## src/rtl/midi_pkg.sv

```systemverilog
// Decoded MIDI channel-message type shared by the message decoder and its consumers.
package MIDI;

  typedef enum logic [2:0] {
    NOTE_OFF         = 3'd0,
    NOTE_ON          = 3'd1,
    POLY_PRESSURE    = 3'd2,
    CONTROL_CHANGE   = 3'd3,
    PROGRAM_CHANGE   = 3'd4,
    CHANNEL_PRESSURE = 3'd5,
    PITCH_BEND       = 3'd6,
    SYSTEM           = 3'd7
  } message_type_t;

  typedef struct packed {
    message_type_t message_type;
    logic [3:0]    channel;
    logic [6:0]    data_byte1;
    logic [6:0]    data_byte2;
  } message_t;

endpackage

```

## src/rtl/parameter_bank_pkg.sv

```systemverilog
// Constants for the parameter bank: default controller map, default values,
// and the Reset All Controllers number.
package PARAMETER;

  localparam int MAX_PARAMS  = 32;
  localparam int MAX_VALUE_W = 14;

  localparam logic [6:0] CC_RESET_ALL = 7'd121;

  typedef logic [$clog2(MAX_PARAMS)-1:0] param_index_t;

  // Slots 0..7: pan, volume, cutoff, resonance, attack, release, mod wheel, expression.
  // Unused slots park on CC 127, which no consumer assigns.
  localparam logic [MAX_PARAMS*7-1:0] DEFAULT_CC_MAP = {
    {24{7'h7F}},
    7'd11, 7'd1, 7'd72, 7'd73, 7'd71, 7'd74, 7'd7, 7'd10
  };

  // Packed with the default 7-bit stride: pan centred, volume 100, rest zero.
  localparam logic [MAX_PARAMS*MAX_VALUE_W-1:0] DEFAULT_VALUES = {
    {(MAX_PARAMS*MAX_VALUE_W-14){1'b0}}, 7'd100, 7'd64
  };

endpackage

```

## src/rtl/parameter_bank_change_fifo.sv

```systemverilog
// Generic synchronous FIFO with wrap-bit pointers; also used by the arpeggiator.
module change_fifo #(
  parameter int WIDTH = 4,
  parameter int DEPTH = 4
) (
  input  logic             clock,
  input  logic             reset_l,
  input  logic             push,
  input  logic [WIDTH-1:0] push_data,
  input  logic             pop,
  output logic [WIDTH-1:0] pop_data,
  output logic             full,
  output logic             empty
);

  localparam int AW = $clog2(DEPTH);

  logic [AW:0]      wr_ptr, rd_ptr;
  logic [WIDTH-1:0] mem [DEPTH];
  logic             do_push, do_pop;

  assign empty   = (wr_ptr == rd_ptr);
  assign full    = (wr_ptr[AW] != rd_ptr[AW]) && (wr_ptr[AW-1:0] == rd_ptr[AW-1:0]);
  assign do_pop  = pop && !empty;
  // A pop in the same cycle frees the slot the push needs.
  assign do_push = push && (!full || do_pop);

  assign pop_data = mem[rd_ptr[AW-1:0]];

  always_ff @(posedge clock or negedge reset_l) begin
    if (!reset_l) begin
      wr_ptr <= '0;
      rd_ptr <= '0;
      for (int i = 0; i < DEPTH; i++) mem[i] <= '0;
    end else begin
      if (do_push) begin
        mem[wr_ptr[AW-1:0]] <= push_data;
        wr_ptr <= wr_ptr + (AW+1)'(1);
      end
      if (do_pop) rd_ptr <= rd_ptr + (AW+1)'(1);
    end
  end

endmodule

```

## src/rtl/parameter_bank.sv

```systemverilog
// MIDI control-change decoder into a bank of parameter registers with a change-event queue.
// Optional: PARAMETER_BANK_RESET_ALL_EN makes CC 121 restore every slot and queue an "all" event.
module parameter_bank
  import MIDI::*;
  import PARAMETER::*;
#(
  parameter int NUM_PARAMS = 8,
  parameter int VALUE_W = 7,
  parameter bit OMNI = 1'b1,
  parameter logic [3:0] LISTEN_CHANNEL = 4'd0,
  parameter int FIFO_DEPTH = 4,
  parameter logic [MAX_PARAMS*7-1:0] CC_MAP = DEFAULT_CC_MAP,
  parameter logic [MAX_PARAMS*MAX_VALUE_W-1:0] DEFAULTS = DEFAULT_VALUES,
  localparam int SLOT_W = (NUM_PARAMS > 1) ? $clog2(NUM_PARAMS) : 1,
`ifdef PARAMETER_BANK_RESET_ALL_EN
  localparam int IDX_W = SLOT_W + 1
`else
  localparam int IDX_W = SLOT_W
`endif
) (
  input  logic                          clock_50_000_000,
  input  logic                          reset_l,
  input  message_t                      message,
  input  logic                          message_ready,
  output logic [NUM_PARAMS*VALUE_W-1:0] values,
  output logic                          change_valid,
  output logic [IDX_W-1:0]              change_index,
  input  logic                          change_ready,
  output logic                          overflow
);

  localparam int LSB_W = VALUE_W - 7;
  localparam logic [VALUE_W-1:0] UPPER_MASK = VALUE_W'(7'h7F) << LSB_W;

  logic               accept;
  logic               hit, hit_lsb;
  param_index_t       hit_idx;
  logic               reset_all;
  logic [VALUE_W-1:0] msb_val, lsb_bits;
  logic               push, full, empty;
  logic [IDX_W-1:0]   push_data;
  logic [VALUE_W-1:0] slot_q [NUM_PARAMS];

  assign accept = message_ready && (message.message_type == CONTROL_CHANGE)
                  && (OMNI || (message.channel == LISTEN_CHANNEL));

  // Walk from the top slot down so the lowest matching index is the one left standing.
  always_comb begin
    hit     = 1'b0;
    hit_lsb = 1'b0;
    hit_idx = '0;
    for (int i = NUM_PARAMS-1; i >= 0; i--) begin
      if (message.data_byte1 == CC_MAP[7*i +: 7]) begin
        hit     = 1'b1;
        hit_lsb = 1'b0;
        hit_idx = param_index_t'(i);
      end else if ((VALUE_W > 7) && (CC_MAP[7*i +: 7] < 7'd32)
                   && (message.data_byte1 == CC_MAP[7*i +: 7] + 7'd32)) begin
        hit     = 1'b1;
        hit_lsb = 1'b1;
        hit_idx = param_index_t'(i);
      end
    end
  end

  // A new MSB clears the fine bits; an LSB keeps only the top bits of its byte.
  assign msb_val  = VALUE_W'(message.data_byte2) << LSB_W;
  assign lsb_bits = VALUE_W'(message.data_byte2 >> (7 - LSB_W));

`ifdef PARAMETER_BANK_RESET_ALL_EN
  assign reset_all = accept && (message.data_byte1 == CC_RESET_ALL);
  assign push_data = reset_all ? {1'b1, SLOT_W'(NUM_PARAMS-1)} : {1'b0, hit_idx[SLOT_W-1:0]};
`else
  assign reset_all = 1'b0;
  assign push_data = hit_idx[SLOT_W-1:0];
`endif

  assign push = reset_all || (accept && hit);

  always_ff @(posedge clock_50_000_000 or negedge reset_l) begin
    if (!reset_l) begin
      for (int i = 0; i < NUM_PARAMS; i++) slot_q[i] <= DEFAULTS[VALUE_W*i +: VALUE_W];
    end else if (reset_all) begin
      for (int i = 0; i < NUM_PARAMS; i++) slot_q[i] <= DEFAULTS[VALUE_W*i +: VALUE_W];
    end else if (accept && hit) begin
      for (int i = 0; i < NUM_PARAMS; i++) begin
        if (hit_idx == param_index_t'(i))
          slot_q[i] <= hit_lsb ? ((slot_q[i] & UPPER_MASK) | lsb_bits) : msb_val;
      end
    end
  end

  for (genvar g = 0; g < NUM_PARAMS; g++) begin : g_slot
    assign values[VALUE_W*g +: VALUE_W] = slot_q[g];
  end

  // Full always implies non-empty, so a ready consumer frees a slot this same edge.
  always_ff @(posedge clock_50_000_000 or negedge reset_l) begin
    if (!reset_l) overflow <= 1'b0;
    else if (push && full && !change_ready) overflow <= 1'b1;
  end

  change_fifo #(
    .WIDTH(IDX_W),
    .DEPTH(FIFO_DEPTH)
  ) u_change_fifo (
    .clock    (clock_50_000_000),
    .reset_l  (reset_l),
    .push     (push),
    .push_data(push_data),
    .pop      (change_ready),
    .pop_data (change_index),
    .full     (full),
    .empty    (empty)
  );

  assign change_valid = !empty;

endmodule
```

## config.mk

```make
export PLATFORM = ihp-sg13g2
export DESIGN_NAME = parameter_bank
export DESIGN_NICKNAME = d
export VERILOG_FILES = /design/src/rtl/midi_pkg.sv /design/src/rtl/parameter_bank_pkg.sv /design/src/rtl/parameter_bank_change_fifo.sv /design/src/rtl/parameter_bank.sv
export SDC_FILE = /design/constraint.sdc
export NUM_CORES = 1
export LEC_CHECK = 0
export BUFFER_PORTS_ARGS = -buffer_cell sg13g2_buf_2
export CORE_MARGIN = 20
export CORE_UTILIZATION = 48
export DETAILED_ROUTE_END_ITERATION = 10
export GPL_ROUTABILITY_DRIVEN = 0
export HOLD_SLACK_MARGIN = 0.1
export PLACE_DENSITY = 0.74
export SETUP_SLACK_MARGIN = 0.2
export SLEW_MARGIN = 10
export SYNTH_ARGS = -nofsm -noshare
export SYNTH_HDL_FRONTEND = slang
export SYNTH_HIERARCHICAL = 1
export SYNTH_SLANG_ARGS = --single-unit
```

## constraint.sdc

```tcl
create_clock -name clock_50_000_000 -period 1.2 [get_ports clock_50_000_000]
set_input_delay 0.06 -clock clock_50_000_000 [delete_from_list [all_inputs] [get_ports clock_50_000_000]]
set_output_delay 0.06 -clock clock_50_000_000 [all_outputs]
set_load 0.005 [all_outputs]
```

## ihp-sg13g2_excerpts/config.mk

```make
# Excerpt of ihp-sg13g2/config.mk
# The design's config.mk overrides what is set with ?=.
export DONT_USE_CELLS += \
sg13g2_lgcp_1 \
sg13g2_sighold \
sg13g2_slgcp_1 \
sg13g2_dfrbp_2
export IO_PLACER_V ?= Metal2
export IO_PLACER_H ?= Metal3
export CORE_MARGIN ?= 17.5
export PLACE_DENSITY ?= 0.65
export MIN_ROUTING_LAYER    ?= Metal2
export MAX_ROUTING_LAYER    ?= Metal5
```

## ihp-sg13g2_excerpts/tech.lef

```lef
# Excerpt of ihp-sg13g2/lef/sg13g2_tech.lef
LAYER Metal1
  TYPE ROUTING ;
  DIRECTION HORIZONTAL ;
  PITCH 0.42 ;
  WIDTH 0.16 ;
END Metal1
LAYER Metal2
  TYPE ROUTING ;
  DIRECTION VERTICAL ;
  PITCH 0.48 ;
  WIDTH 0.20 ;
END Metal2
LAYER Metal3
  TYPE ROUTING ;
  DIRECTION HORIZONTAL ;
  PITCH 0.42 ;
  WIDTH 0.20 ;
END Metal3
LAYER Metal4
  TYPE ROUTING ;
  DIRECTION VERTICAL ;
  PITCH 0.48 ;
  WIDTH 0.20 ;
END Metal4
LAYER Metal5
  TYPE ROUTING ;
  DIRECTION HORIZONTAL ;
  PITCH 0.42 ;
  WIDTH 0.20 ;
END Metal5
# Excerpt of ihp-sg13g2/lef/sg13g2_stdcell.lef
SITE CoreSite
  CLASS CORE ;
  SIZE 0.48 BY 3.78 ;
END CoreSite
```

## ihp-sg13g2_excerpts/setRC.tcl

```tcl
# Excerpt of ihp-sg13g2/setRC.tcl
# kohm/um and pF/um, for estimates until the routed wires are extracted.
set_layer_rc -layer Metal2 -resistance 2.53519E-03 -capacitance 1.69121E-04
set_layer_rc -layer Metal3 -resistance 1.54329E-03 -capacitance 1.82832E-04
set_layer_rc -layer Metal4 -resistance 6.31424E-04 -capacitance 1.66454E-04
set_layer_rc -layer Metal5 -resistance 6.84051E-04 -capacitance 8.57431E-05
set_wire_rc -signal -resistance 2.07259E-03 -capacitance 1.73072E-04
set_wire_rc -clock -resistance 2.48603E-03 -capacitance 1.44812E-04
```

## ihp-sg13g2_excerpts/cells.lib

```liberty
/* An excerpt, not the whole library; the values are those that the flow read. Cells: for some kinds
   of gate, the type with the most total area after synthesis of the first run. Some cells of the
   worst setup path after synthesis of the first run are included. Some of that path's arcs have
   their delay table, with only the index points near the path's slews and loads. Of an arc's
   conditions, only those that set its delay on the path are kept. The other tables are samples, cut
   to their first index points. Everything else is left out. */
/* ihp-sg13g2/lib/sg13g2_stdcell_typ_1p20V_25C.lib */
library (sg13g2_stdcell_typ_1p20V_25C) {
  delay_model : table_lookup;
  capacitive_load_unit (1,pf);
  leakage_power_unit : "1pW";
  time_unit : "1ns";
  voltage_unit : "1V";
  nom_temperature : 25;
  nom_voltage : 1.2;
  operating_conditions (sg13g2_stdcell_typ_1p20V_25C) {
    process : 1;
    temperature : 25;
    voltage : 1.2;
  }
  lu_table_template (TIMING_DELAY_7x7ds1) {
    variable_1 : input_net_transition;
    variable_2 : total_output_net_capacitance;
  }
  power_lut_template (passive_POWER_7x1ds1) {
    variable_1 : input_transition_time;
  }
  cell (sg13g2_buf_1) {
    area : 7.2576;
    pin (X) {
      direction : "output";
      function : "A";
      timing () {
        related_pin : "A";
        timing_sense : positive_unate;
        timing_type : combinational;
        cell_fall (TIMING_DELAY_7x7ds1) {
          index_1 ("0.0186, 0.0966, 0.174");
          index_2 ("0.001, 0.0234, 0.039");
          values ( \
            "0.0526983, 0.107891, 0.142774", \
            "0.0854813, 0.142136, 0.177085", \
            "0.105421, 0.163464, 0.198522" \
          );
        }
      }
    }
    pin (A) {
      direction : "input";
      capacitance : 0.00226339;
    }
  }
  cell (sg13g2_dfrbpq_1) {
    area : 48.9888;
    cell_leakage_power : 510.516;
    pin (Q) {
      direction : "output";
      function : "IQ";
    }
    pin (CLK) {
      direction : "input";
      capacitance : 0.00276968;
      internal_power () {
        rise_power (passive_POWER_7x1ds1) {
          index_1 ("0.0186, 0.0966");
          values ( \
            "0.0110468, 0.0106605" \
          );
        }
      }
    }
    pin (D) {
      direction : "input";
      capacitance : 0.00141962;
    }
    pin (RESET_B) {
      direction : "input";
      capacitance : 0.00508666;
    }
    ff (IQ,IQN) {
      clear : "RESET_B'";
      clocked_on : "CLK";
      next_state : "D";
    }
  }
  cell (sg13g2_inv_1) {
    area : 5.4432;
    cell_leakage_power : 63.0032;
    pin (Y) {
      direction : "output";
      function : "!(A)";
    }
    pin (A) {
      direction : "input";
      capacitance : 0.00286745;
    }
  }
  cell (sg13g2_mux2_1) {
    area : 18.144;
    cell_leakage_power : 246.339;
    pin (X) {
      direction : "output";
      function : "(!S*A0)+(S*A1)";
      timing () {
        related_pin : "S";
        timing_sense : negative_unate;
        timing_type : combinational;
        when : "(A0 * !A1)";
        cell_fall (TIMING_DELAY_7x7ds1) {
          index_1 ("0.0966, 0.174");
          index_2 ("0.001, 0.0234");
          values ( \
            "0.171992, 0.237997", \
            "0.193266, 0.259153" \
          );
        }
      }
    }
    pin (A0) {
      direction : "input";
      capacitance : 0.00278055;
    }
    pin (A1) {
      direction : "input";
      capacitance : 0.00288461;
    }
    pin (S) {
      direction : "input";
      capacitance : 0.00505031;
    }
  }
  cell (sg13g2_nand2_1) {
    area : 7.2576;
    pin (Y) {
      direction : "output";
      function : "!(A*B)";
      timing () {
        related_pin : "B";
        timing_sense : negative_unate;
        timing_type : combinational;
        cell_fall (TIMING_DELAY_7x7ds1) {
          index_1 ("0.0966, 0.174");
          index_2 ("0.001, 0.0234");
          values ( \
            "0.0596944, 0.16506", \
            "0.0739712, 0.196359" \
          );
        }
      }
    }
    pin (A) {
      direction : "input";
      capacitance : 0.00288593;
    }
    pin (B) {
      direction : "input";
      capacitance : 0.00297812;
    }
  }
  cell (sg13g2_nor2_1) {
    area : 7.2576;
    pin (Y) {
      direction : "output";
      function : "!(A+B)";
      timing () {
        related_pin : "B";
        timing_sense : negative_unate;
        timing_type : combinational;
        cell_rise (TIMING_DELAY_7x7ds1) {
          index_1 ("0.0186, 0.0966, 0.174");
          index_2 ("0.001, 0.0234");
          values ( \
            "0.0354437, 0.167884", \
            "0.0583183, 0.203188", \
            "0.0706742, 0.236449" \
          );
        }
      }
    }
    pin (A) {
      direction : "input";
      capacitance : 0.00304068;
    }
    pin (B) {
      direction : "input";
      capacitance : 0.00291906;
    }
  }
  cell (sg13g2_nor4_1) {
    area : 10.8864;
    pin (Y) {
      direction : "output";
      function : "!(A+B+C+D)";
      timing () {
        related_pin : "A";
        timing_sense : negative_unate;
        timing_type : combinational;
        cell_rise (TIMING_DELAY_7x7ds1) {
          index_1 ("0.0186, 0.0966");
          index_2 ("0.001, 0.0234");
          values ( \
            "0.11587, 0.382602", \
            "0.141161, 0.408673" \
          );
        }
      }
    }
    pin (A) {
      direction : "input";
      capacitance : 0.00298675;
    }
    pin (B) {
      direction : "input";
      capacitance : 0.003003;
    }
    pin (C) {
      direction : "input";
      capacitance : 0.00297233;
    }
    pin (D) {
      direction : "input";
      capacitance : 0.00283259;
    }
  }
  cell (sg13g2_xnor2_1) {
    area : 14.5152;
    cell_leakage_power : 194.767;
    pin (Y) {
      direction : "output";
      function : "!(A^B)";
    }
    pin (A) {
      direction : "input";
      capacitance : 0.00562179;
    }
    pin (B) {
      direction : "input";
      capacitance : 0.00508831;
    }
  }
}
```

Word level (Yosys, flattened, before mapping):

Cells that the tools add are included.

* register bits: 75
* output and inout bits: 61
* logic and storage cells: 84

* $add $sub $neg: 2
* magnitude comparators: 3
* eq/ne operators: 19
* multiplexer cells: 22
* bitwise operators: 2
* reductions and logical operators: 21

Operators with widths (count)
* equality test 7 bit (second input constant): 4
* 2-to-1 mux 5 bit: 5
* equality test 5 x 3 -> 1 bit (second input constant): 4
* 2-to-1 mux 3 bit: 6
* AND reduction 2 bit: 8
* equality test 7 x 4 -> 1 bit (second input constant): 2
* bitwise mux 12 bit: 1
* equality test 5 x 2 -> 1 bit (second input constant): 2
* logical AND 1 bit: 8
* 2-to-1 mux 1 bit: 8
* equality test 7 x 1 -> 1 bit (second input constant): 1
* equality test 7 x 3 -> 1 bit (second input constant): 1
* adder 3 x 1 -> 3 bit (second input constant): 2
* binary-select mux 3 bit (select 2 bit): 1
* demux 3 bit (select 2 bit): 1
* greater-or-equal comparator 3 bit (second input constant): 2
* inverter 2 -> 3 bit: 2
* equality test 5 x 1 -> 1 bit (second input constant): 1
* logical NOT 5 bit: 1
* equality test 3 x 2 -> 1 bit (second input constant): 1
* equality test 3 bit: 1
* logical NOT 1 bit: 3
* less-than comparator 3 x 1 -> 1 bit (second input constant): 1
* equality test 2 bit: 1
* 2 further kinds: 2

Longest topological paths before layout:

Gate-level depths: netlist of the first run.

* depth after elaboration: 12
* mapped depth: 8

Hierarchy:

The synthesis of the first run kept the hierarchy.

Modules (own cells, without submodules)
* parameter_bank: times used 1, cells each 180, area an instance 4439.8 um2, seq. area each 2792.4 um2
* change_fifo: times used 1, cells each 62, area an instance 1598.5 um2, seq. area each 881.8 um2

Least setup slack after synthesis of the first run:

No wires, ideal clock.

* path type: in2reg
* start point: in message[13] (netlist name)
* end point: reg u_change_fifo/mem[1] (netlist name)
* setup time: 122 ps
* arrival time: 1037 ps
* required time: 1078 ps
* setup slack: 41 ps
* cell stages on the path: 7
* path buffers: 1
* cell sequence: buf_1 -> nor4_1 -> nor3_1 -> nor2_1 -> nand2_1 -> nor3_2 -> mux2_1

* word-level cells in the longest chain between the ends: 11
* elaborated cells on any way between the ends: 27

RTL lines
* start: declaration: line parameter_bank.sv:23 `input message_t message,`
* equality test 7 x 4 -> 1 bit: line parameter_bank.sv:53 `if (message.data_byte1 == CC_MAP[7*i +: 7]) begin`
* 2-to-1 mux 1 bit (7 in series): line parameter_bank.sv:53
* 2-to-1 mux 1 bit (*): line parameter_bank.sv:53
* logical AND 1 bit (*): line parameter_bank.sv:78 `assign push = reset_all || (accept && hit);`
* via push: line parameter_bank.sv:40 `logic push, full, empty;`
* logical AND 1 bit (*): line parameter_bank_change_fifo.sv:26 `assign do_push = push && (!full || do_pop);`
* end signal: indexed assignment: line parameter_bank_change_fifo.sv:37 `mem[wr_ptr[AW-1:0]] <= push_data;`
* end: declaration: line parameter_bank_change_fifo.sv:19 `logic [WIDTH-1:0] mem [DEPTH];`

Mark *: on every way through the listed nets, which the timed path passes. The rest lies on a longest branch.
A chain may end at the register's enable or synchronous reset.

Worst setup path in the final report of the first run:

* start point: reg u_change_fifo.rd_ptr[1]
* end point: reg u_change_fifo/mem[10] (netlist name)

* word-level cells in the longest chain between the ends: 5
* elaborated cells on any way between the ends: 8

RTL lines
* start: declaration: line parameter_bank_change_fifo.sv:18 `logic [AW:0] wr_ptr, rd_ptr;`
* start signal: assignment: line parameter_bank_change_fifo.sv:40 `if (do_pop) rd_ptr <= rd_ptr + (AW+1)'(1);`
* equality test 3 bit or equality test 2 bit (tied branches): line parameter_bank_change_fifo.sv:22, parameter_bank_change_fifo.sv:23
* logical NOT 1 bit or logical AND 1 bit (tied branches): line parameter_bank_change_fifo.sv:24, parameter_bank_change_fifo.sv:23
* logical AND 1 bit or logical NOT 1 bit (tied branches): line parameter_bank_change_fifo.sv:24, parameter_bank_change_fifo.sv:26
* logical OR 1 bit (*): line parameter_bank_change_fifo.sv:26
* logical AND 1 bit (*): line parameter_bank_change_fifo.sv:26

Mark *: on every way between the ends. The rest lies on a longest branch, timed or not.

The excerpt's cells in the synthesized netlist of the first run:

Instances and area
* dfrbpq_1: count 75, area of all instances 3674.2 um2
* mux2_1: count 68, area of all instances 1233.8 um2
* xnor2_1: count 7, area of all instances 101.6 um2
* inv_1: count 15, area of all instances 81.6 um2
* nand2_1: count 6, area of all instances 43.5 um2
* nor2_1: count 6, area of all instances 43.5 um2
* buf_1: count 5, area of all instances 36.3 um2
* nor4_1: count 1, area of all instances 10.9 um2
* other types (22): count 59, area of all instances 812.9 um2
* total: count 242, area of all instances 6038.3 um2

Slew, load and delay along the worst setup path after synthesis of the first run:

No wires, ideal clock.

* path type: in2reg
* arrival at the input port: 0.0600 ns

Arc by arc
* buf_1: timing arc A to X, transitions fall to fall, input slew 0.0000 ns, load 0.0276 pF, arc delay 0.1091 ns
* nor4_1: timing arc A to Y, transitions fall to rise, input slew 0.0922 ns, load 0.0059 pF, arc delay 0.1985 ns
* nor3_1: timing arc A to Y, transitions rise to fall, input slew 0.1654 ns, load 0.0061 pF, arc delay 0.0943 ns
* nor2_1: timing arc B to Y, transitions fall to rise, input slew 0.0621 ns, load 0.0116 pF, arc delay 0.1141 ns
* nand2_1: timing arc B to Y, transitions rise to fall, input slew 0.1179 ns, load 0.0108 pF, arc delay 0.1118 ns
* nor3_2: timing arc C to Y, transitions fall to rise, input slew 0.0844 ns, load 0.0205 pF, arc delay 0.1563 ns
* mux2_1: timing arc S to X, transitions rise to fall, input slew 0.1684 ns, load 0.0014 pF, arc delay 0.1930 ns

* arrival time: 1.0371 ns
* required time: 1.0778 ns
* setup slack: 0.0407 ns

==> flow_metrics.py, run 1 <==
metrics = {
    "floorplanning": {
        "die_x_microns": 152,
        "rows": 28,
        "io-pin-count": 86,
        "initial_core_util": 0.510,
        "die_h_microns": 152,
        "coreArea_sq_mm": 0.0118,
        "n_tap_cell": 0,
        "die-area_sq_mm": 0.0232,
    },
    "power": {
        "power_frac_seq": 0.601,
        "vdd_drop_max_v": 0.00822,
        "pwr-share-comb": 0.098,
        "power.switching_uw": 971,
        "swShare": 0.165,
        "leakage_uw": 0.311,
        "p_int_uw": 4920,
        "power_density_mw_per_mm2": 761,
        "clockPowerShare": 0.301,
    },
    "route": {
        "drc": 0,
        "postRouteAntennaNets": 0,
        "dr.pass1.iters": 4,
        "dr_wl_metal3_microns": 5350,
        "totalWireLength_microns": 11900,
        "vias": 2381,
        "wire_per_inst_microns": 29.8,
        "via_per_inst": 5.94,
        "wl_metal4_microns": 165,
        "wl_metal2_microns": 6420,
        "drt-initial-drc-count": 91,
    },
    "critical_path": {
        "rr_worst_depth": 5,
        "crit_type": "register to register",
        "startpoint_type": "register",
        "worstPathMaxFanout": 4,
        "worstPathArrival_ns": 1.30,
        "rr_startpoint": "u_change_fifo/rd_ptr[1]",
        "rrSetupSlack_ns": 0.12,
        "cp.required_ns": 1.42,
        "end_kind": "register",
        "worstReg2RegEnd": "u_change_fifo/mem[10]",
    },
    "global_routing": {
        "gr-total-overflow": 0,
        "grt_pass1_wl_microns": 17900,
        "groute.usage.overall": 0.0705,
        "antenna_found_initial": 0,
        "grt_max_degree": 17,
        "grt_pass1_vias": 2527,
    },
    "sta": {
        "drv_fanout": 1,
        "max_freq_mhz": 924,
        "fin_skew_ns": 0.00317,
        "tightest_slew_ns": 0.223,
        "finalHoldViolations": 0,
        "setup_viol": 0,
        "min_period_over_period": 0.902,
        "rsz0062_at_grt": "yes",
        "slew_viol_final": 0,
        "relSlewSlack": 0.911,
        "tns_ns": 0,
        "fin_crit_ns": 1.08,
    },
    "clock_network": {
        "cts-root-buf": "buf_4",
        "clock_sinks": 75,
        "cts_buffer_depth": 2,
        "clk_pin_slew_ns": 0.03,
        "cts_inserted_buffers": 17,
        "worstSkewPairLatency_ns": 0.34,
        "htreeDepth": 4,
        "cts_tree": "done",
    },
    "final_layout": {
        "area_growth_pct": 28.3,
        "post-route-util": 0.654,
        "drive_gt1_frac": 0.327,
        "mostFrequentLayoutCell": "buf_2",
        "antenna_cells": 0,
        "layout_common_cells": "buf_2, dfrbpq_1, mux2_1",
        "nets": 414,
    },
    "yosys": {
        "yosys_warnings": 4,
        "yosysTopAreaCell": "dfrbpq_1",
        "ys.flop_type": "dfrbpq_1",
        "synth_seq_cells": 75,
        "synth_top_area_frac": 0.608,
        "avgSynthCellArea_sq_um": 25.0,
        "synth_area_leaders": "dfrbpq_1, mux2_1, mux4_1, xnor2_1, inv_1",
        "ys_seq_area_frac": 0.608,
        "synth_fp_nets": 267,
        "netlist_instances": 242,
        "synth.cell_area_sq_mm": 0.00604,
        "synth_cell_type_count": 30,
    },
    "place": {
        "dp_hpwl_microns": 9010,
        "port_buffers": 81,
    },
    "status": {
        "status": "finished, violations left",
        "violations": "fanout limit",
    },
    "hold_path": {
        "worstHoldStart": "message[10]",
        "hold_end": "overflow",
        "hold_class": "input port to register",
        "hold_path_depth": 4,
    },
    "flow_run": {
        "cap_violations": 0,
    },
}
power by group through the flow:
stage | clock network, uW | logic (uW) | registers [uW]
4_1_cts | 1800 | 560 | 3540
3_3_place_gp | 0 | 482 | 3570
3_5_place_dp | 0 | 498 | 3580
5_1_grt | 1900 | 613 | 3540
2_1_floorplan | 0 | 412 | 3580
6_report | 1770 | 577 | 3540
worst max-delay path: stages (launching register included):
cell and delay [ns]:
dfrbpq_2 0.19, xnor2_1 0.14, and4_2 0.26, nand3b_1 0.10
buf_2 0.11, mux2_1 0.16
synthesized netlist by cell type (2+ instances only):
library cell and instances:
nand3b_1 5, buf_2 4, nand3_1 5, nor2b_1 2
buf_1 5, o21ai_1 3, nor4_2 2, mux4_1 3
nand2_1 6, nand2b_1 2, a21oi_1 4, nor3_2 4
or3_2 2, nor3_1 4, and4_1 2, or2_1 2
xor2_1 3, and3_1 4, xnor2_1 7, dfrbpq_1 75
inv_1 15, mux2_1 68, nand4_1 3, nor2_1 6
area by class of cell:
cell class | instances | area [sq um]
sequential | 75 | 3680
clock buffer | 26 | 457
inverter | 15 | 81.6
multi-input combinational | 141 | 2170
fill | 559 | 4090
clock inverter | 5 | 27.2
timing repair buffer | 139 | 1330
routing by layer:
metal / GRT usage / up-vias / part of all wire
Metal5: 0 / - / 0.000084
Metal4: 0 / 2 / 0.014
Metal3: 0.112 / 35 / 0.45
Metal2: 0.178 / 1123 / 0.54
Metal1: - / 1221 / -
sequential cells by signal (all words and copies together) (netlist names):
name / count
overflow: 1
u_change_fifo/mem: 12
u_change_fifo/rd_ptr: 3
u_change_fifo/wr_ptr: 3
values: 56
kinds of logic after synthesis:
| group | synth area share |
|---|---|
| xor+xnor | 0.0240 |
| buf+inv | 0.0370 |
| mux | 0.223 |
| simple gates | 0.0968 |
| compound gates | 0.0105 |
| flops | 0.608 |
how the worst max path moves through the flow:
| stage | start | endpoint | slack [ns] | cells after the start |
|---|---|---|---|---|
| 2_1_floorplan | message[7] | u_change_fifo/mem[1] | 0.15 | 8 |
| 3_3_place_gp | message[9] | u_change_fifo/mem[1] | 0.06 | 9 |
| 3_5_place_dp | message[9] | u_change_fifo/mem[1] | 0.03 | 9 |
| 4_1_cts | u_change_fifo/rd_ptr[2] | change_valid | 0.14 | 5 |
| 5_1_grt | u_change_fifo/rd_ptr[1] | change_valid | 0.04 | 5 |
| 6_report | u_change_fifo/rd_ptr[1] | u_change_fifo/mem[10] | 0.12 | 5 |
timing repair:
item | CTS | global route
hold endpoints to repair | 71 | 0
endpoints found under the setup margin | 16 | 14
pin swaps | 6 | 2
gates resized for setup | 6 | 2
hold buffers | 11 | 0
setup buffers | 6 | 0
through the flow:
stage	power, uW	hold slack (ns)	std cells	setup slack, ns	cell area (sq um)
global placement	4060	0.279	353	0.0603	7010
global route	6060	0.113	401	0.0415	7750
CTS	5900	0.101	401	0.139	7730
floorplan	3990	0.157	242	0.149	6120
finish	5890	0.111	401	0.118	7750
detailed placement	4070	0.286	353	0.0279	7010
No activity file was read; power rests on OpenSTA's default activity.
==> run 2, diff against run 1 <==
- CELL_PAD_IN_SITES_DETAIL_PLACEMENT: default -> 0
- CELL_PAD_IN_SITES_GLOBAL_PLACEMENT: default -> 2
- CORE_UTILIZATION: 48 -> 35
- PLACE_DENSITY: 0.74 -> 0.75
==> flow_metrics.py, run 2 (synthesis gave the netlist of run 1 again) <==
metrics = {
    "critical_path": {
        "crit_end": "u_change_fifo/mem[11]",
        "worstPathMaxFanout": 4,
        "end_kind": "register",
        "crit_type": "register to register",
        "startpoint": "u_change_fifo/wr_ptr[2]",
        "rr_worst_depth": 5,
        "startpoint_type": "register",
        "worstPathArrival_ns": 1.24,
        "rrSetupSlack_ns": 0.17,
        "rr_startpoint": "u_change_fifo/wr_ptr[2]",
        "worstReg2RegEnd": "u_change_fifo/mem[11]",
        "cp.required_ns": 1.41,
    },
    "place": {
        "dp_hpwl_microns": 9430,
        "place_ws_ns": -0.0194,
        "port_buffers": 81,
    },
    "clock_network": {
        "cts-root-buf": "buf_4",
        "htreeDepth": 4,
        "worstSkewPairLatency_ns": 0.33,
        "cts_inserted_buffers": 17,
        "cts_buffer_depth": 2,
        "clock_sinks": 75,
        "clk_pin_slew_ns": 0.03,
        "cts_tree": "done",
    },
    "sta": {
        "tightest_slew_ns": 0.225,
        "whs_ns": 0.136,
        "finalHoldViolations": 0,
        "drv_fanout": 1,
        "relSlewSlack": 0.910,
        "tns_ns": 0,
        "slew_viol_final": 0,
        "rsz0062_at_grt": "yes",
        "finalWorstSetupSlack_ns": 0.169,
        "min_period_over_period": 0.859,
        "fin_skew_ns": 0.00281,
        "setup_viol": 0,
        "fin_crit_ns": 1.03,
        "max_freq_mhz": 970,
    },
    "route": {
        "totalWireLength_microns": 12300,
        "drc": 0,
        "via_per_inst": 5.48,
        "wire_per_inst_microns": 29.3,
        "postRouteAntennaNets": 0,
        "drt-initial-drc-count": 88,
        "dr.pass1.iters": 4,
        "vias": 2311,
    },
    "power": {
        "leakage_uw": 0.611,
        "vdd_drop_max_v": 0.00728,
        "power_density_mw_per_mm2": 760,
    },
    "final_layout": {
        "largest_register_ffs": 56,
        "layout_common_cells": "buf_2, dfrbpq_1, mux2_1",
        "nets": 434,
        "area_growth_pct": 31.0,
        "antenna_cells": 0,
        "drive_gt1_frac": 0.315,
        "mostFrequentLayoutCell": "buf_2",
    },
    "floorplanning": {
        "die_h_microns": 171,
        "coreArea_sq_mm": 0.0168,
        "io-pin-count": 86,
        "initial_core_util": 0.359,
        "rows": 34,
        "die-area_sq_mm": 0.0294,
        "n_tap_cell": 0,
        "die_x_microns": 171,
    },
    "global_routing": {
        "grt_pass1_vias": 2608,
        "groute.usage.overall": 0.0583,
        "grt_pass1_wl_microns": 18400,
        "antenna_found_initial": 0,
        "gr-total-overflow": 0,
        "grt_max_degree": 17,
    },
    "flow_run": {
        "cap_violations": 0,
    },
    "status": {
        "status": "finished, violations left",
        "violations": "fanout limit",
    },
    "hold_path": {
        "hold_class": "input port to register",
    },
}
## run 2: changes by cell type in the layout (fill, tap and decap cells not counted)
cell	change
dlygate4sd3_1	-2
dfrbpq_2	+1
buf_2	-1
buf_8	+2
dfrbpq_1	-1
buf_1	+22
## run 2: worst min path at each step
stage	to	startpoint	cells after the start	slack (ns)
6_report	u_change_fifo/wr_ptr[0]	message[18]	6	0.14
5_1_grt	u_change_fifo/wr_ptr[0]	message[18]	6	0.17
3_5_place_dp	overflow	overflow	2	0.27
2_1_floorplan	overflow	reset_l	0	0.16
4_1_cts	u_change_fifo/wr_ptr[0]	message[18]	6	0.13
3_3_place_gp	u_change_fifo/rd_ptr[0]	change_ready	3	0.27
## run 2: critical path, cell delays in order (launching register included)
cell      delay [ns]
dfrbpq_2        0.19
xor2_1          0.13
and4_2          0.24
nand3b_1        0.09
buf_2           0.10
mux2_1          0.16
## run 2: cell type report
type,count,area (sq um)
fillers,968,8930
flip-flops and latches,75,3690
multi-input cells,141,2170
repair buffers,159,1490
clock buffers,27,464
inverters,15,81.6
clock inverters,5,27.2
## run 2: routing by layer
layer	wire, microns	GRT usage
Metal5	0	0
Metal4	28	0
Metal2	6810	0.145
Metal3	5510	0.0937
## run 2: stage by stage
step	utilization	cells	total power, uW	instance area, sq um
6_report	0.470	422	6020	7910
5_1_grt	0.470	422	6190	7910
4_1_cts	0.466	416	5990	7850
3_5_place_dp	0.420	361	4080	7070
3_3_place_gp	0.420	361	4070	7070
2_1_floorplan	-	242	3990	6120
## run 2: power by group
group,internal [uW],switching (uW)
Combinational,385,292
Clock,1110,684
Sequential,3510,39.7
Total,5000,1020
## run 2: repair_timing
action | 4_1_cts | 5_1_grt
setup buffers | 14 | 6
gates resized for setup | 8 | 2
hold buffers | 9 | 0
endpoints found under the hold margin | 63 | 0
pin swaps | 6 | 11
setup endpoints to repair | 14 | 19
==> run 3, diff against run 2 <==
- BUFFER_PORTS_ARGS: -buffer_cell sg13g2_buf_2 -> default
- CORE_UTILIZATION: 35 -> 39
- DONT_BUFFER_PORTS: default -> 1
- PLACE_DENSITY: 0.75 -> 0.73
==> flow_metrics.py, run 3 (synthesis gave the netlist of run 1 again) <==
metrics = {
    "status": {
        "status": "finished, violations left",
        "violations": "hold timing, fanout limit",
    },
    "final_layout": {
        "post-route-util": 0.467,
        "mostFrequentLayoutCell": "dfrbpq_1",
        "layout_common_cells": "dfrbpq_1, mux2_1, buf_1",
        "largest_register_ffs": 56,
        "antenna_cells": 0,
        "drive_gt1_frac": 0.152,
        "nets": 323,
        "area_growth_pct": 15.9,
    },
    "global_routing": {
        "groute.usage.overall": 0.0584,
        "grt_pass1_vias": 2228,
        "antenna_found_initial": 0,
        "grt_max_degree": 76,
        "grt_pass1_wl_microns": 16900,
        "gr-total-overflow": 0,
    },
    "critical_path": {
        "cp_cell_sequence": "xnor2_1 > and4_2 > nand3b_1 > mux2_1",
        "worstPathMaxFanout": 6,
        "crit_slowest_cell": "and4_2",
        "cpLargestDelayFamily": "simple AND/OR/NAND/NOR gates",
        "crit_type": "register to register",
        "cp_slowest_stage_delay_ns": 0.27,
        "cp.required_ns": 1.41,
        "worstPathArrival_ns": 1.27,
        "startpoint_type": "register",
        "end_kind": "register",
        "path_buf_inv": 0,
    },
    "flow_run": {
        "cap_violations": 0,
    },
    "route": {
        "drt-initial-drc-count": 88,
        "wire_per_inst_microns": 36.4,
        "drc": 0,
        "postRouteAntennaNets": 0,
        "vias": 1938,
        "via_per_inst": 6.25,
        "totalWireLength_microns": 11300,
        "dr.pass1.iters": 3,
    },
    "sta": {
        "min_period_over_period": 0.885,
        "max_freq_mhz": 942,
        "fin_crit_ns": 1.06,
        "drv_fanout": 1,
        "fin_skew_ns": 0.00670,
        "rsz0062_at_grt": "yes",
        "setup_viol": 0,
        "whs_ns": -0.169,
        "tightest_slew_ns": 0.213,
        "finalHoldViolations": 75,
        "relSlewSlack": 0.915,
        "slew_viol_final": 0,
        "tns_ns": 0,
    },
    "floorplanning": {
        "die_h_microns": 164,
        "n_tap_cell": 0,
        "coreArea_sq_mm": 0.0150,
        "initial_core_util": 0.403,
        "die-area_sq_mm": 0.0270,
        "die_x_microns": 164,
        "io-pin-count": 86,
        "rows": 32,
    },
    "clock_network": {
        "cts-root-buf": "buf_4",
        "htreeDepth": 4,
        "worstSkewPairLatency_ns": 0.33,
        "cts_inserted_buffers": 17,
        "cts_tree": "done",
        "clk_pin_slew_ns": 0.03,
        "cts_buffer_depth": 2,
        "clock_sinks": 75,
        "cts_hold_buf": 20,
    },
    "power": {
        "vdd_drop_max_v": 0.0114,
        "power_uw": 5870,
        "leakage_uw": 0.547,
        "power_density_mw_per_mm2": 839,
    },
    "place": {
        "dp_hpwl_microns": 7850,
        "port_buffers": 0,
    },
    "hold_path": {
        "hold_class": "input port to async pin",
    },
}
-- run 3: layer usage --
layer   track usage  wire length, microns  vias to the layer above
Metal5            0                     0                        -
Metal2        0.139                  6070                      893
Metal1            -                     -                     1041
Metal3       0.0987                  5200                        4
Metal4            0                     7                        0
-- run 3: worst paths after layout --
check                          cells past startpoint  slack [ns]                     from                       to
min                                                0       -0.17                  reset_l  u_change_fifo/rd_ptr[2]
min in group clock_50_000_000                      4        0.11               message[8]               values[43]
min reg2reg                                        1        0.28  u_change_fifo/wr_ptr[2]  u_change_fifo/wr_ptr[2]
max in group asynchronous                          0        1.28                  reset_l               values[48]
max reg2reg                                        4        0.14  u_change_fifo/wr_ptr[1]    u_change_fifo/mem[10]
max                                                4        0.14  u_change_fifo/wr_ptr[1]    u_change_fifo/mem[10]
-- run 3: cell type report --
type / instances / area, sq um
inverter: 15 / 83.5
clock buffer: 26 / 457
clock inverter: 5 / 27.2
timing repair buffer: 48 / 581
sequential: 75 / 3690
fill: 827 / 7980
multi-input combinational: 141 / 2170
-- run 3: metrics by stage --
step	cell area (sq um)	hold WS, ns	setup slack (ns)	std cells
after floorplan	6120	0.157	0.149	242
after global placement	6050	0.182	0.0707	244
after detailed placement	6050	0.186	0.0688	244
after CTS	6970	-0.145	0.180	307
after global routing	7000	-0.196	0.0366	310
final	7000	-0.169	0.138	310
-- run 3: power breakdown --
| group | switching, uW | internal, uW |
|---|---|---|
| sequential | 40.9 | 3510 |
| clock | 690 | 1100 |
| combinational | 215 | 316 |
| total | 947 | 4920 |
-- run 3: repair_timing --
item                                   in CTS  in global routing
resized for setup                           7                  1
pin swaps                                   5                  6
endpoints found under the hold margin     149                 75
setup buffers                              12                  3
setup endpoints to repair                  17                 21
